--- src/rtl/uart_tx_arbiter.sv ---
// Two-requester arbiter in front of a UART serializer byte input.
// Grants one whole message at a time, alternates between messages, and revokes stalled grants.
module uart_tx_arbiter #(
   parameter int unsigned LOCK_TIMEOUT_CYCLES = 50000
) (
   input  logic       clock,
   input  logic       reset_n,
   input  logic [7:0] req0_data,
   input  logic       req0_valid,
   input  logic       req0_last,
   output logic       req0_ready,
   input  logic [7:0] req1_data,
   input  logic       req1_valid,
   input  logic       req1_last,
   output logic       req1_ready,
   output logic [7:0] tx_data,
   output logic       tx_valid,
   input  logic       tx_ready,
   output logic [1:0] grant,
   output logic       timeout_pulse
);

   localparam bit          TO_EN   = (LOCK_TIMEOUT_CYCLES != 0);
   localparam int unsigned CW      = TO_EN ? $clog2(LOCK_TIMEOUT_CYCLES + 1) : 1;
   localparam int unsigned TO_LAST = TO_EN ? LOCK_TIMEOUT_CYCLES - 1 : 0;

   typedef enum logic [1:0] {
      IDLE   = 2'd0,
      GRANT0 = 2'd1,
      GRANT1 = 2'd2
   } state_e;

   state_e         state_q, state_d;
   logic           last_served_q, last_served_d;
   logic [CW-1:0]  idle_cnt_q, idle_cnt_d;
   logic           pulse_q, pulse_d;

   logic           granted;
   logic           g_idx;
   logic           g_valid;
   logic           g_last;
   logic           xfer;
   logic           idle_tick;
   logic           to_hit;

   // Current owner's handshake view, shared by both grant states.
   assign granted   = (state_q == GRANT0) || (state_q == GRANT1);
   assign g_idx     = (state_q == GRANT1);
   assign g_valid   = g_idx ? req1_valid : req0_valid;
   assign g_last    = g_idx ? req1_last  : req0_last;
   assign xfer      = granted && g_valid && tx_ready;
   assign idle_tick = granted && !g_valid;
   assign to_hit    = TO_EN && idle_tick && (idle_cnt_q == CW'(TO_LAST));

   assign timeout_pulse = pulse_q;

   always_ff @(posedge clock or negedge reset_n) begin
      if (!reset_n) begin
         state_q       <= IDLE;
         last_served_q <= 1'b1;
         idle_cnt_q    <= '0;
         pulse_q       <= 1'b0;
      end else begin
         state_q       <= state_d;
         last_served_q <= last_served_d;
         idle_cnt_q    <= idle_cnt_d;
         pulse_q       <= pulse_d;
      end
   end

   always_comb begin
      state_d       = state_q;
      last_served_d = last_served_q;
      idle_cnt_d    = idle_cnt_q;
      pulse_d       = 1'b0;
      tx_data       = '0;
      tx_valid      = 1'b0;
      req0_ready    = 1'b0;
      req1_ready    = 1'b0;
      grant         = 2'b00;

      unique case (state_q)
         IDLE: begin
            idle_cnt_d = '0;
            if (req0_valid && req1_valid) begin
               state_d = last_served_q ? GRANT0 : GRANT1;
            end else if (req0_valid) begin
               state_d = GRANT0;
            end else if (req1_valid) begin
               state_d = GRANT1;
            end
         end
         GRANT0: begin
            tx_data    = req0_data;
            tx_valid   = req0_valid;
            req0_ready = tx_ready;
            grant      = 2'b01;
         end
         GRANT1: begin
            tx_data    = req1_data;
            tx_valid   = req1_valid;
            req1_ready = tx_ready;
            grant      = 2'b10;
         end
         default: begin
            state_d = IDLE;
         end
      endcase

      // A transfer always beats the timeout; backpressured cycles neither count nor clear.
      if (granted) begin
         if (xfer) begin
            idle_cnt_d = '0;
            if (g_last) begin
               state_d       = IDLE;
               last_served_d = g_idx;
            end
         end else if (to_hit) begin
            state_d       = IDLE;
            last_served_d = g_idx;
            pulse_d       = 1'b1;
            idle_cnt_d    = '0;
         end else if (idle_tick && (idle_cnt_q != '1)) begin
            idle_cnt_d = idle_cnt_q + CW'(1);
         end
      end
   end

endmodule

--- config.mk ---
export PLATFORM = asap7
export DESIGN_NAME = uart_tx_arbiter
export DESIGN_NICKNAME = d
export VERILOG_FILES = /design/src/rtl/uart_tx_arbiter.sv
export SDC_FILE = /design/constraint.sdc
export NUM_CORES = 1
export LEC_CHECK = 0
export ABC_AREA = 0
export BUFFER_PORTS_ARGS = -buffer_cell BUFx2_ASAP7_75t_R
export CORE_AREA = 1 1 7.7 7.9
export CORNER = TC
export CTS_BUF_LIST = BUFx4_ASAP7_75t_R BUFx8_ASAP7_75t_R
export CTS_CLUSTER_SIZE = 14
export DETAILED_ROUTE_END_ITERATION = 8
export DIE_AREA = 0 0 8.7 8.9
export PLACE_DENSITY = 0.77
export REMOVE_ABC_BUFFERS = 1
export SETUP_SLACK_MARGIN = 2.0
export SYNTH_ARGS = -nofsm -noshare
export SYNTH_HDL_FRONTEND = slang
export SYNTH_SLANG_ARGS = --single-unit
--- constraint.sdc ---
# times in ps, capacitances in fF
create_clock -name clock -period 267 [get_ports clock]
set_input_delay 80.1 -clock clock [delete_from_list [all_inputs] [get_ports clock]]
set_output_delay 80.1 -clock clock [all_outputs]
set_load 1 [all_outputs]
# After elaboration in Yosys (flattened, before gate mapping)
# Cells that the tools add are included.
word_totals:
  reg_bits: 20
  word_cells: 49
op_classes:
  add_sub_neg: 1
  n_eq_ne: 5
  n_mux: 27
  reduce_logical: 12
ops:
  columns: ["operator", "n"]
  rows:
  - ["$mux W16", 5]
  - ["$add A16 B1 Y16 const B", 1]
  - ["$eq A16 B16 Y1 const B", 1]
  - ["$mux W2", 8]
  - ["$ne A16 B16 Y1 const B", 1]
  - ["$pmux W8 S2", 1]
  - ["$mux W1", 10]
  - ["$pmux W2 S2", 2]
  - ["$logic_and A1 B1 Y1", 6]
  - ["$reduce_and A3 Y1", 1]
  - ["$eq A2 B1 Y1 const B", 1]
  - ["$eq A2 B2 Y1 const B", 1]
  - ["$logic_not A2 Y1", 1]
  - ["$ne A2 B2 Y1 const B", 1]
  - ["$pmux W1 S2", 1]
  - ["$reduce_bool A2 Y1", 1]
  - ["$reduce_or A2 Y1", 1]
  - ["$logic_not A1 Y1", 1]
  - ["$logic_or A1 B1 Y1", 1]

# Logic depth before layout (Yosys ltp)
# Gate-level depths: netlist of run 1.
logic_depth:
  ltp_word: 9
  ltp_mapped: 8
  depth_no_buf: 5

# Worst setup path after synthesis of run 1
# Ideal clock, no wire load.
synth_path:
  kind: "register to register"
  from: "reg idle_cnt_q[0]"
  to: "reg idle_cnt_q[4]"
  t_arrival_ps: 262.9
  t_required_ps: 244.5
  setup_slack_ps: -18.4
  stages_incl_launch_ff: 8
  path_buffers: 2
  cell_sequence: "DFFASRHQNx1 OR3x1 BUFx3 NOR3x1 AO32x1 BUFx6f OR3x1 AND4x1"
synth_between:
  elab_chain_len: 6
  word_cells_on_any_way: 9
synth_lines:
  columns: ["element", "line", "source"]
  rows:
  - ["from (decl)", "35", "logic [CW-1:0] idle_cnt_q, idle_cnt_d;"]
  - ["from (signal assigned)", "66", "idle_cnt_q <= idle_cnt_d;"]
  - ["branches (longest 3 deep; another with $add A16 B1 Y16)", null, null]
  - ["$mux W16 *", "118", "end else if (to_hit) begin"]
  - ["$mux W16 *", "112", "if (xfer) begin"]
  - ["$mux W16 *", "111", "if (granted) begin"]
  - ["named net idle_cnt_d[4]", "35", null]
# Mark *: on every way through the listed nets, which the timed path passes.
# A chain may end at the register's enable or synchronous reset.

# Final worst setup path of run 1
layout_path:
  from: "reg state_q[1]"
  to: "out tx_data[5]"
layout_between:
  elab_chain_len: 2
  word_cells_on_any_way: 3
layout_lines:
  columns: ["element", "line", "source"]
  rows:
  - ["from (decl)", "33", "state_e state_q, state_d;"]
  - ["from (signal assigned)", "64", "state_q <= state_d;"]
  - ["$eq A2 B2 Y1 or $eq A2 B1 Y1 (tied branches)", "82", "unique case (state_q)"]
  - ["$pmux W8 S2 *", "82", null]
  - ["to (decl)", "16", "output logic [7:0] tx_data,"]
# Every way passes the cells marked *; elsewhere a longest branch is shown, timed or not.

==> impl_metrics.py, run 1 <==
metrics = {
    "synthesis": {
        "synth_top_area_cell": "DFFASRHQNx1",
        "ys_top_cells_by_count": "DFFASRHQNx1, INVx1, OR3x1, AO21x1, OA211x2",
        "synth_xor_area_share_pct": 1.50,
        "synthAdderAreaFrac_pct": 0,
        "yosys_warnings": 1,
        "synth_ff_type": "DFFASRHQNx1",
        "yosys.area_share.simple_pct": 27.1,
        "synth.avg_cell_area_um2": 0.134,
        "yosysMostFrequentCell": "DFFASRHQNx1",
        "synth_seq_cells": 20,
        "syn_inst": 160,
        "netlist.area_leader.share_pct": 35.5,
        "synth_compound_area_share_pct": 27.3,
        "synth_seq_area_share_pct": 35.5,
        "async_flop_share_pct": 100,
        "synth_comb_area_leader": "compound AO/OA/AOI/OAI gates",
        "synth_cell_type_count": 32,
        "syn_area_um2": 21.4,
        "ys_top_cells_by_area": "DFFASRHQNx1, OR3x1, AO22x1",
    },
    "clocking": {
        "h-tree-depth": 1,
        "worstSkewPairLatency_ps": 53,
        "cts_root_buffer": "BUFx4",
        "cts-buffers-inserted": 3,
        "cts_tree": "done",
        "cts.sinks": 20,
        "clk_path_buf_depth": 2,
        "hold_buffers": 0,
        "cts.clk_slew.worst_paths_ps": 23,
    },
    "detailed_routing": {
        "routed_wl_um": 525,
        "detail_route.vias_per_cell": 6.42,
        "antenna_left": 0,
        "route.detailed.drc": 0,
        "drt_iter0_drc": 19,
        "wl_per_cell_um": 1.72,
        "vias": 1963,
        "dr.pass1.iters": 2,
    },
    "job": {
        "cap_violations": 0,
    },
    "worst_setup_path": {
        "start_kind": "flip-flop",
        "cp.required_ps": 187,
        "r2r_setup_slack_ps": -27,
        "cp-startpoint": "state_q[1]",
        "cp_slowest_cell": "DFFASRHQNx1",
        "cp-end-kind": "output port",
        "arrival_ps": 234,
        "worstPathCellList": "BUFx3 -> AND2x4 -> AO22x1 -> BUFx3",
        "slowest_delay_ps": 77,
        "r2r_end": "idle_cnt_q[7]",
        "crit_fanout": 9,
        "r2r-start": "state_q[0]",
        "crit_type": "reg2out",
        "worst_path_most_repeated_cell": "BUFx3",
        "critical-path-top-delay-family": "flip-flops",
        "rr_worst_depth": 8,
        "path_buf_inv": 2,
    },
    "worst_hold_path": {
        "hp-class": "in2async",
    },
    "placed_design": {
        "preCtsSetupSlack_ps": -12.0,
        "gp_congestion": 0.556,
        "io_buffer_count": 36,
        "hpwl_um": 393,
    },
    "timing": {
        "max_freq_ghz": 3.19,
        "setup_tns_ps": -870,
        "hold_viol": 0,
        "fin_crit_ps": 314,
        "period_share_pct": 117,
        "slew_headroom_pct": 72.3,
        "report.final.slew_viol_count": 0,
        "setup-violations-final": 32,
        "fin_worst_skew_ps": 2.85,
        "rsz0062_at_grt": "yes",
        "layout_setup_ws_ps": -46.6,
        "tightest_slew_ps": 88.7,
    },
    "power": {
        "p_switching_uw": 134,
        "total_leakage_power_uw": 0.0280,
        "pwr-share-seq_pct": 21.3,
        "swShare_pct": 36.8,
        "p_int_uw": 230,
        "powerDensity_nw_per_um2": 11800,
        "pwr-share-clk_pct": 16.6,
        "comb_power_share_pct": 62.1,
        "max-vdd-ir-drop_mv": 2.65,
    },
    "outcome": {
        "status": "complete, but fails checks",
        "violations": "negative setup slack",
    },
    "layout": {
        "register_area_um2": 7.58,
        "area_growth_pct": 44.8,
        "drive_gt1_share_pct": 48.8,
        "multi_input_area_um2": 12.2,
        "nFillCells": 222,
        "antenna_cells": 0,
        "nets": 280,
        "fin_util_pct": 69.0,
    },
    "die": {
        "core.rowCount": 25,
        "pin_count": 37,
        "die_h_um": 8.90,
        "die_area_um2": 77.4,
        "core_area_um2": 44.8,
        "start_util_pct": 47.7,
        "die_w_um": 8.70,
    },
    "global_routing": {
        "grt_pass1_wl_um": 840,
        "grt_pass1_vias": 1856,
        "track_usage_pct": 8.50,
        "grt-ovfl-total": 0,
        "grt_start_max_net_pins": 21,
    },
}
## power groups by stage
stage | logic (uW) | clock network [uW] | registers [uW]
2_1_floorplan | 98.4 | 0 | 83.3
3_3_place_gp | 177 | 0 | 80.6
6_report | 226 | 60.6 | 77.5
3_5_place_dp | 178 | 0 | 80.3
5_1_grt | 237 | 64.6 | 77.9
4_1_cts | 209 | 61.2 | 77.4
## cells by family (layout without fill, tap and decap cells)
| family | after synthesis | count (layout) |
|---|---|---|
| AND/OR/NAND/NOR | 61 | 61 |
| AO/OA/AOI/OAI | 47 | 47 |
| buffers and inverters | 29 | 106 |
| flip-flops | 20 | 20 |
| XOR/XNOR | 2 | 2 |
| other | 1 | 20 |
## per-stage QoR
stage,instance area (um2),cells,hold WS [ps],total power (uW)
6_report,31.0,306,35.6,364
5_1_grt,31.0,306,36.7,379
4_1_cts,30.3,304,36.8,347
3_5_place_dp,28.6,291,80.7,259
3_3_place_gp,28.6,291,79.6,258
2_1_floorplan,21.4,171,53.4,182
## final cells by class
class | count | area share (%)
Clock buffer | 4 | 1.55
Tap cell | 50 | 4.71
Sequential cell | 20 | 24.5
Multi-Input combinational cell | 110 | 39.3
Timing Repair Buffer | 81 | 23.9
Tie cell | 20 | 2.83
Inverter | 21 | 3.20
## flip-flops by register name, summed over array words and instances (netlist names)
name           count
idle_cnt_q        16
state_q            2
last_served_q      1
timeout_pulse      1
## routing by layer
layer | GRT usage, % | part of all wire [%] | wire length [um]
M2 | 18.6 | 34 | 180
M3 | 17.2 | 50 | 264
M4 | 1.64 | 9.5 | 50
M5 | 3.74 | 5.7 | 30
M6 | 0 | 0 | 0
M7 | 0 | 0 | 0
## layout by cell type (no fill, tap or decap), drive strengths merged
cell,n
AND2,8
AND3,8
AND4,4
AND5,3
AO21,9
AO22,8
AO221,3
AO31,2
AO32,3
AOI21,1
AOI211,2
AOI22,1
AOI221,1
BUF,85
DFFASRHQN,20
INV,21
NAND2,5
NAND3,1
NOR2,5
NOR3,2
OA21,4
OA211,9
OAI21,4
OR2,7
OR3,13
OR4,4
OR5,1
TIEHI,20
XNOR2,2
## worst max-delay path by stage
stage	slack, ps	cells past startpoint	to
finish	-47	4	tx_data[5]
global route	-52	4	tx_valid
CTS	-43	4	tx_valid
detailed placement	-12	6	idle_cnt_q[14]
global placement	-10	7	idle_cnt_q[7]
floorplan	-48	5	idle_cnt_q[11]
## what timing repair did
item	CTS	global route
endpoints found under the setup margin	28	32
gates resized for setup	19	12
setup buffers	9	2
pin swaps	21	7
cloned	0	0
No activity file was read; power rests on OpenSTA's default activity.
==> run 2, diff against run 1 <==
Settings changed: CTS_BUF_LIST BUFx4_ASAP7_75t_R BUFx8_ASAP7_75t_R to BUFx8_ASAP7_75t_R BUFx16f_ASAP7_75t_R.
==> impl_metrics.py, run 2 (same netlist as run 1, synthesis figures left out) <==
metrics = {
    "outcome": {
        "status": "complete, but fails checks",
        "violations": "negative setup slack",
    },
    "detailed_routing": {
        "routed_wl_um": 530,
        "vias": 1965,
        "antenna_left": 0,
        "drt_iter0_drc": 42,
        "wl_per_cell_um": 1.74,
        "route.m4.wl_um": 44,
        "wl_m3_um": 268,
        "dr.pass1.iters": 2,
        "wl_m2_um": 184,
        "detail_route.vias_per_cell": 6.44,
        "route.detailed.drc": 0,
    },
    "power": {
        "max-vdd-ir-drop_mv": 2.68,
        "powerDensity_nw_per_um2": 12400,
        "total_leakage_power_uw": 0.0282,
        "total_power_uw": 384,
    },
    "clocking": {
        "worstSkewPairLatency_ps": 45,
        "cts_root_buffer": "BUFx8",
        "h-tree-depth": 1,
        "clk_path_buf_depth": 2,
        "hold_buffers": 0,
        "cts.clk_slew.worst_paths_ps": 16,
        "cts.sinks": 20,
        "cts_tree": "done",
        "cts-buffers-inserted": 3,
    },
    "layout": {
        "largest_reg_flops": 16,
        "fin_util_pct": 69.3,
        "top_regs": "idle_cnt_q x16, state_q x2",
        "final_common_cell": "BUFx3",
        "nets": 279,
        "final_cell_mix": "BUFx3, BUFx2, DFFASRHQNx1, TIEHIx1, INVx1",
        "area_growth_pct": 45.4,
        "antenna_cells": 0,
        "stdcell_count": 305,
        "drive_gt1_share_pct": 51.4,
        "nFillCells": 224,
        "regMostFlops": "idle_cnt_q",
    },
    "timing": {
        "setup-violations-final": 32,
        "max_freq_ghz": 3.29,
        "hold_viol": 0,
        "fin_crit_ps": 304,
        "fin_worst_skew_ps": 2.06,
        "tightest_slew_ps": 88.4,
        "period_share_pct": 114,
        "rsz0062_at_grt": "yes",
        "slew_headroom_pct": 72.4,
        "setup_tns_ps": -774,
        "layout_setup_ws_ps": -37.1,
        "report.final.slew_viol_count": 0,
    },
    "worst_setup_path": {
        "critical-path-top-delay-family": "flip-flops",
        "crit_fanout": 9,
        "crit_type": "reg2out",
        "worst_path_most_repeated_cell": "BUFx3",
        "path_buf_inv": 3,
        "start_kind": "flip-flop",
        "worstPathCellList": "INVx3 -> BUFx3 -> AND2x4 -> AO22x2 -> BUFx3",
        "cp_slowest_cell": "DFFASRHQNx1",
        "slowest_delay_ps": 75,
        "cp-end-kind": "output port",
        "r2r_setup_slack_ps": -28,
        "arrival_ps": 224,
        "cp.required_ps": 187,
    },
    "global_routing": {
        "grt-ovfl-total": 0,
        "track_usage_pct": 8.63,
        "grt_pass1_wl_um": 848,
        "grt_pass1_vias": 1847,
        "grt_start_max_net_pins": 21,
    },
    "die": {
        "die_area_um2": 77.4,
        "die_w_um": 8.70,
        "die_h_um": 8.90,
        "pin_count": 37,
        "start_util_pct": 47.7,
        "core.rowCount": 25,
        "core_area_um2": 44.8,
    },
    "placed_design": {
        "io_buffer_count": 36,
        "hpwl_um": 393,
        "dpl.cell_count": 291,
        "gp_congestion": 0.556,
        "preCtsSetupSlack_ps": -12.0,
    },
    "worst_hold_path": {
        "hp-class": "in2async",
    },
    "job": {
        "cap_violations": 0,
    },
}
run 2: cell count changes in the layout (fill, tap and decap cells not counted):
cell and delta:
AO22x1 -7, BUFx3 -1, BUFx2 +1, AO22x2 +7
BUFx4f +1, BUFx6f -2, BUFx8 +3, BUFx4 -3
run 2: path summary, 6_finish.rpt:
kind	to	depth (start not counted)	from
worst max-delay path	tx_data[7]	5	state_q[0]
max in group asynchronous	last_served_q	1	reset_n
worst min register to register	state_q[0]	2	last_served_q
worst max register to register	idle_cnt_q[7]	8	state_q[0]
worst min-delay path	idle_cnt_q[11]	1	reset_n
min in group clock	state_q[0]	2	req0_valid
run 2: worst reg2reg max path: stages, from the launching register on:
cell and delay [ps]:
DFFASRHQNx1 75, BUFx3 31, BUFx6f 18, OR3x1 33, BUFx6f 25, AOI22x1 27, BUFx6f 27, AO31x2 20
AND3x1 24
run 2: through the flow:
step | hold WS (ps) | area, um2
floorplan | 53.4 | 21.4
global placement | 79.6 | 28.6
detailed placement | 80.7 | 28.6
CTS | 46.5 | 30.6
global route | 46.9 | 31.1
finish | 45.9 | 31.1
run 2: per-layer routing:
metal | global-route usage, % | part of all wire (%)
M2 | 18.7 | 35
M5 | 4.20 | 6.2
M4 | 1.64 | 8.3
M3 | 17.4 | 51
M6 | 0 | 0
M7 | 0 | 0
run 2: final cells by class:
| cell class | count | area (um2) | area share, % |
|---|---|---|---|
| multi-input combinational | 110 | 12.3 | 39.5 |
| inverter | 21 | 0.991 | 3.19 |
| timing repair buffer | 80 | 7.20 | 23.2 |
| tie | 20 | 0.875 | 2.81 |
| clock buffer | 4 | 0.700 | 2.25 |
| sequential | 20 | 7.58 | 24.4 |
| tap | 50 | 1.46 | 4.69 |
run 2: what timing repair did:
action	in CTS	in global routing
setup buffers	9	1
pin swaps	22	7
gates resized for setup	19	16
setup endpoints to repair	27	32
run 2: power by group:
group          switching [uW]  leakage [uW]  internal [uW]  total (uW)
sequential               9.06       0.00293           68.9        78.0
combinational            98.2        0.0244            128         226
clock                    28.9      0.000955           50.7        79.6
total                     136        0.0282            248         384
==> run 3, diff against run 2 <==
==> constraint.sdc (replaced) <==
# times in ps, capacitances in fF
create_clock -name clock -period 267 [get_ports clock]
set_input_delay 53.4 -clock clock [delete_from_list [all_inputs] [get_ports clock]]
set_output_delay 53.4 -clock clock [all_outputs]
set_load 1 [all_outputs]
==> impl_metrics.py, run 3 (same netlist as run 1, synthesis figures left out) <==
metrics = {
    "worst_setup_path": {
        "path_buf_inv": 2,
        "worstPathCellList": "BUFx3 -> AND2x4 -> AO22x1 -> BUFx3",
        "crit_type": "reg2out",
        "r2r-start": "idle_cnt_q[0]",
        "worst_path_most_repeated_cell": "BUFx3",
        "start_kind": "flip-flop",
        "cp-end-kind": "output port",
        "arrival_ps": 222,
        "slowest_delay_ps": 73,
        "cp.required_ps": 214,
        "critical-path-top-delay-family": "flip-flops",
        "cp_slowest_cell": "DFFASRHQNx1",
        "crit_fanout": 6,
        "cp-startpoint": "state_q[0]",
    },
    "layout": {
        "nets": 283,
        "final_common_cell": "BUFx3",
        "drive_gt1_share_pct": 50.2,
        "stdcell_count": 309,
        "antenna_cells": 0,
        "largest_reg_flops": 16,
        "final_cell_mix": "BUFx3, BUFx2, DFFASRHQNx1, TIEHIx1, INVx1",
        "area_growth_pct": 45.6,
        "final_area_um2": 31.1,
        "top_regs": "idle_cnt_q x16, state_q x2",
        "regMostFlops": "idle_cnt_q",
    },
    "detailed_routing": {
        "wl_per_cell_um": 1.76,
        "antenna_left": 0,
        "route.m4.wl_um": 54,
        "wl_m2_um": 179,
        "detail_route.vias_per_cell": 6.52,
        "drt_iter0_drc": 33,
        "wl_m3_um": 279,
        "vias": 2014,
        "dr.pass1.iters": 2,
        "routed_wl_um": 545,
        "route.detailed.drc": 0,
    },
    "outcome": {
        "violations": "negative setup slack",
        "status": "complete, but fails checks",
    },
    "timing": {
        "layout_setup_ws_ps": -8.15,
        "hold_viol": 0,
        "period_share_pct": 103,
        "tightest_slew_ps": 90.3,
        "fin_worst_skew_ps": 2.26,
        "rsz0062_at_grt": "yes",
        "fin_crit_ps": 275,
        "setup_tns_ps": -78.5,
        "setup-violations-final": 15,
        "slew_headroom_pct": 71.8,
        "max_freq_ghz": 3.63,
        "report.final.slew_viol_count": 0,
    },
    "die": {
        "die_h_um": 8.90,
        "core.rowCount": 25,
        "die_w_um": 8.70,
        "start_util_pct": 47.7,
        "die_area_um2": 77.4,
        "core_area_um2": 44.8,
        "pin_count": 37,
    },
    "global_routing": {
        "grt_start_max_net_pins": 21,
        "grt_pass1_vias": 1898,
        "track_usage_pct": 8.69,
        "grt-ovfl-total": 0,
        "grt_pass1_wl_um": 856,
    },
    "clocking": {
        "cts_tree": "done",
        "cts_root_buffer": "BUFx8",
        "clk_path_buf_depth": 2,
        "cts-buffers-inserted": 3,
        "h-tree-depth": 1,
        "cts.clk_slew.worst_paths_ps": 16,
        "worstSkewPairLatency_ps": 45,
        "cts.sinks": 20,
    },
    "placed_design": {
        "gp_congestion": 0.558,
        "dpl.cell_count": 291,
        "io_buffer_count": 36,
        "hpwl_um": 381,
        "post_dp_cell_area_um2": 28.5,
    },
    "power": {
        "max-vdd-ir-drop_mv": 3.97,
        "powerDensity_nw_per_um2": 12300,
        "total_leakage_power_uw": 0.0284,
    },
    "worst_hold_path": {
        "hp-class": "in2async",
    },
    "job": {
        "cap_violations": 0,
    },
}
-- run 3: final timing paths --
check	endpoint	slack [ps]	cells past startpoint
max	tx_data[6]	-8	4
min	idle_cnt_q[7]	19	1
max reg2reg	idle_cnt_q[14]	-4	6
min reg2reg	idle_cnt_q[11]	80	2
max in group asynchronous	last_served_q	200	1
min in group clock	state_q[0]	33	2
-- run 3: layer usage --
metal / part of all wire, % / GRT usage [%] / vias to the layer above
M1: - / - / 764
M2: 33 / 18.1 / 1071
M3: 51 / 18.1 / 143
M4: 9.9 / 1.69 / 36
M5: 5.9 / 4.14 / 0
M6: 0 / 0 / 0
M7: 0 / 0 / -
-- run 3: what timing repair did --
action,in CTS,in global routing
gates resized for setup,19,7
hold buffers,0,0
pin swaps,12,15
gates cloned,2,0
setup buffers,8,4
setup endpoints to repair,13,24
-- run 3: per-stage QoR --
stage	utilization, %	hold slack (ps)	power [uW]	setup WS, ps
global route	69.4	20.2	393	-13.5
detailed placement	63.7	69.1	251	-5.02
finish	69.4	18.9	381	-8.15
global placement	63.7	69.1	250	0.996
CTS	68.4	19.1	365	-7.15
floorplan	-	26.7	182	-48.5
-- run 3: report_power, final --
part           total [uW]  internal [uW]  leakage (uW)  switching, uW
Clock                79.6           50.8      0.000955           28.8
Sequential           77.9           68.9       0.00293           9.04
Combinational         224            124        0.0245            100
-- run 3: layout make-up --
cell class                      count  area (um2)
Clock buffer                        4       0.700
Fill cell                         205        13.7
Inverter                           21       0.977
Multi-Input combinational cell    112        12.5
Sequential cell                    20        7.58
Tap cell                           50        1.46
Tie cell                           20       0.875
Timing Repair Buffer               82        7.01
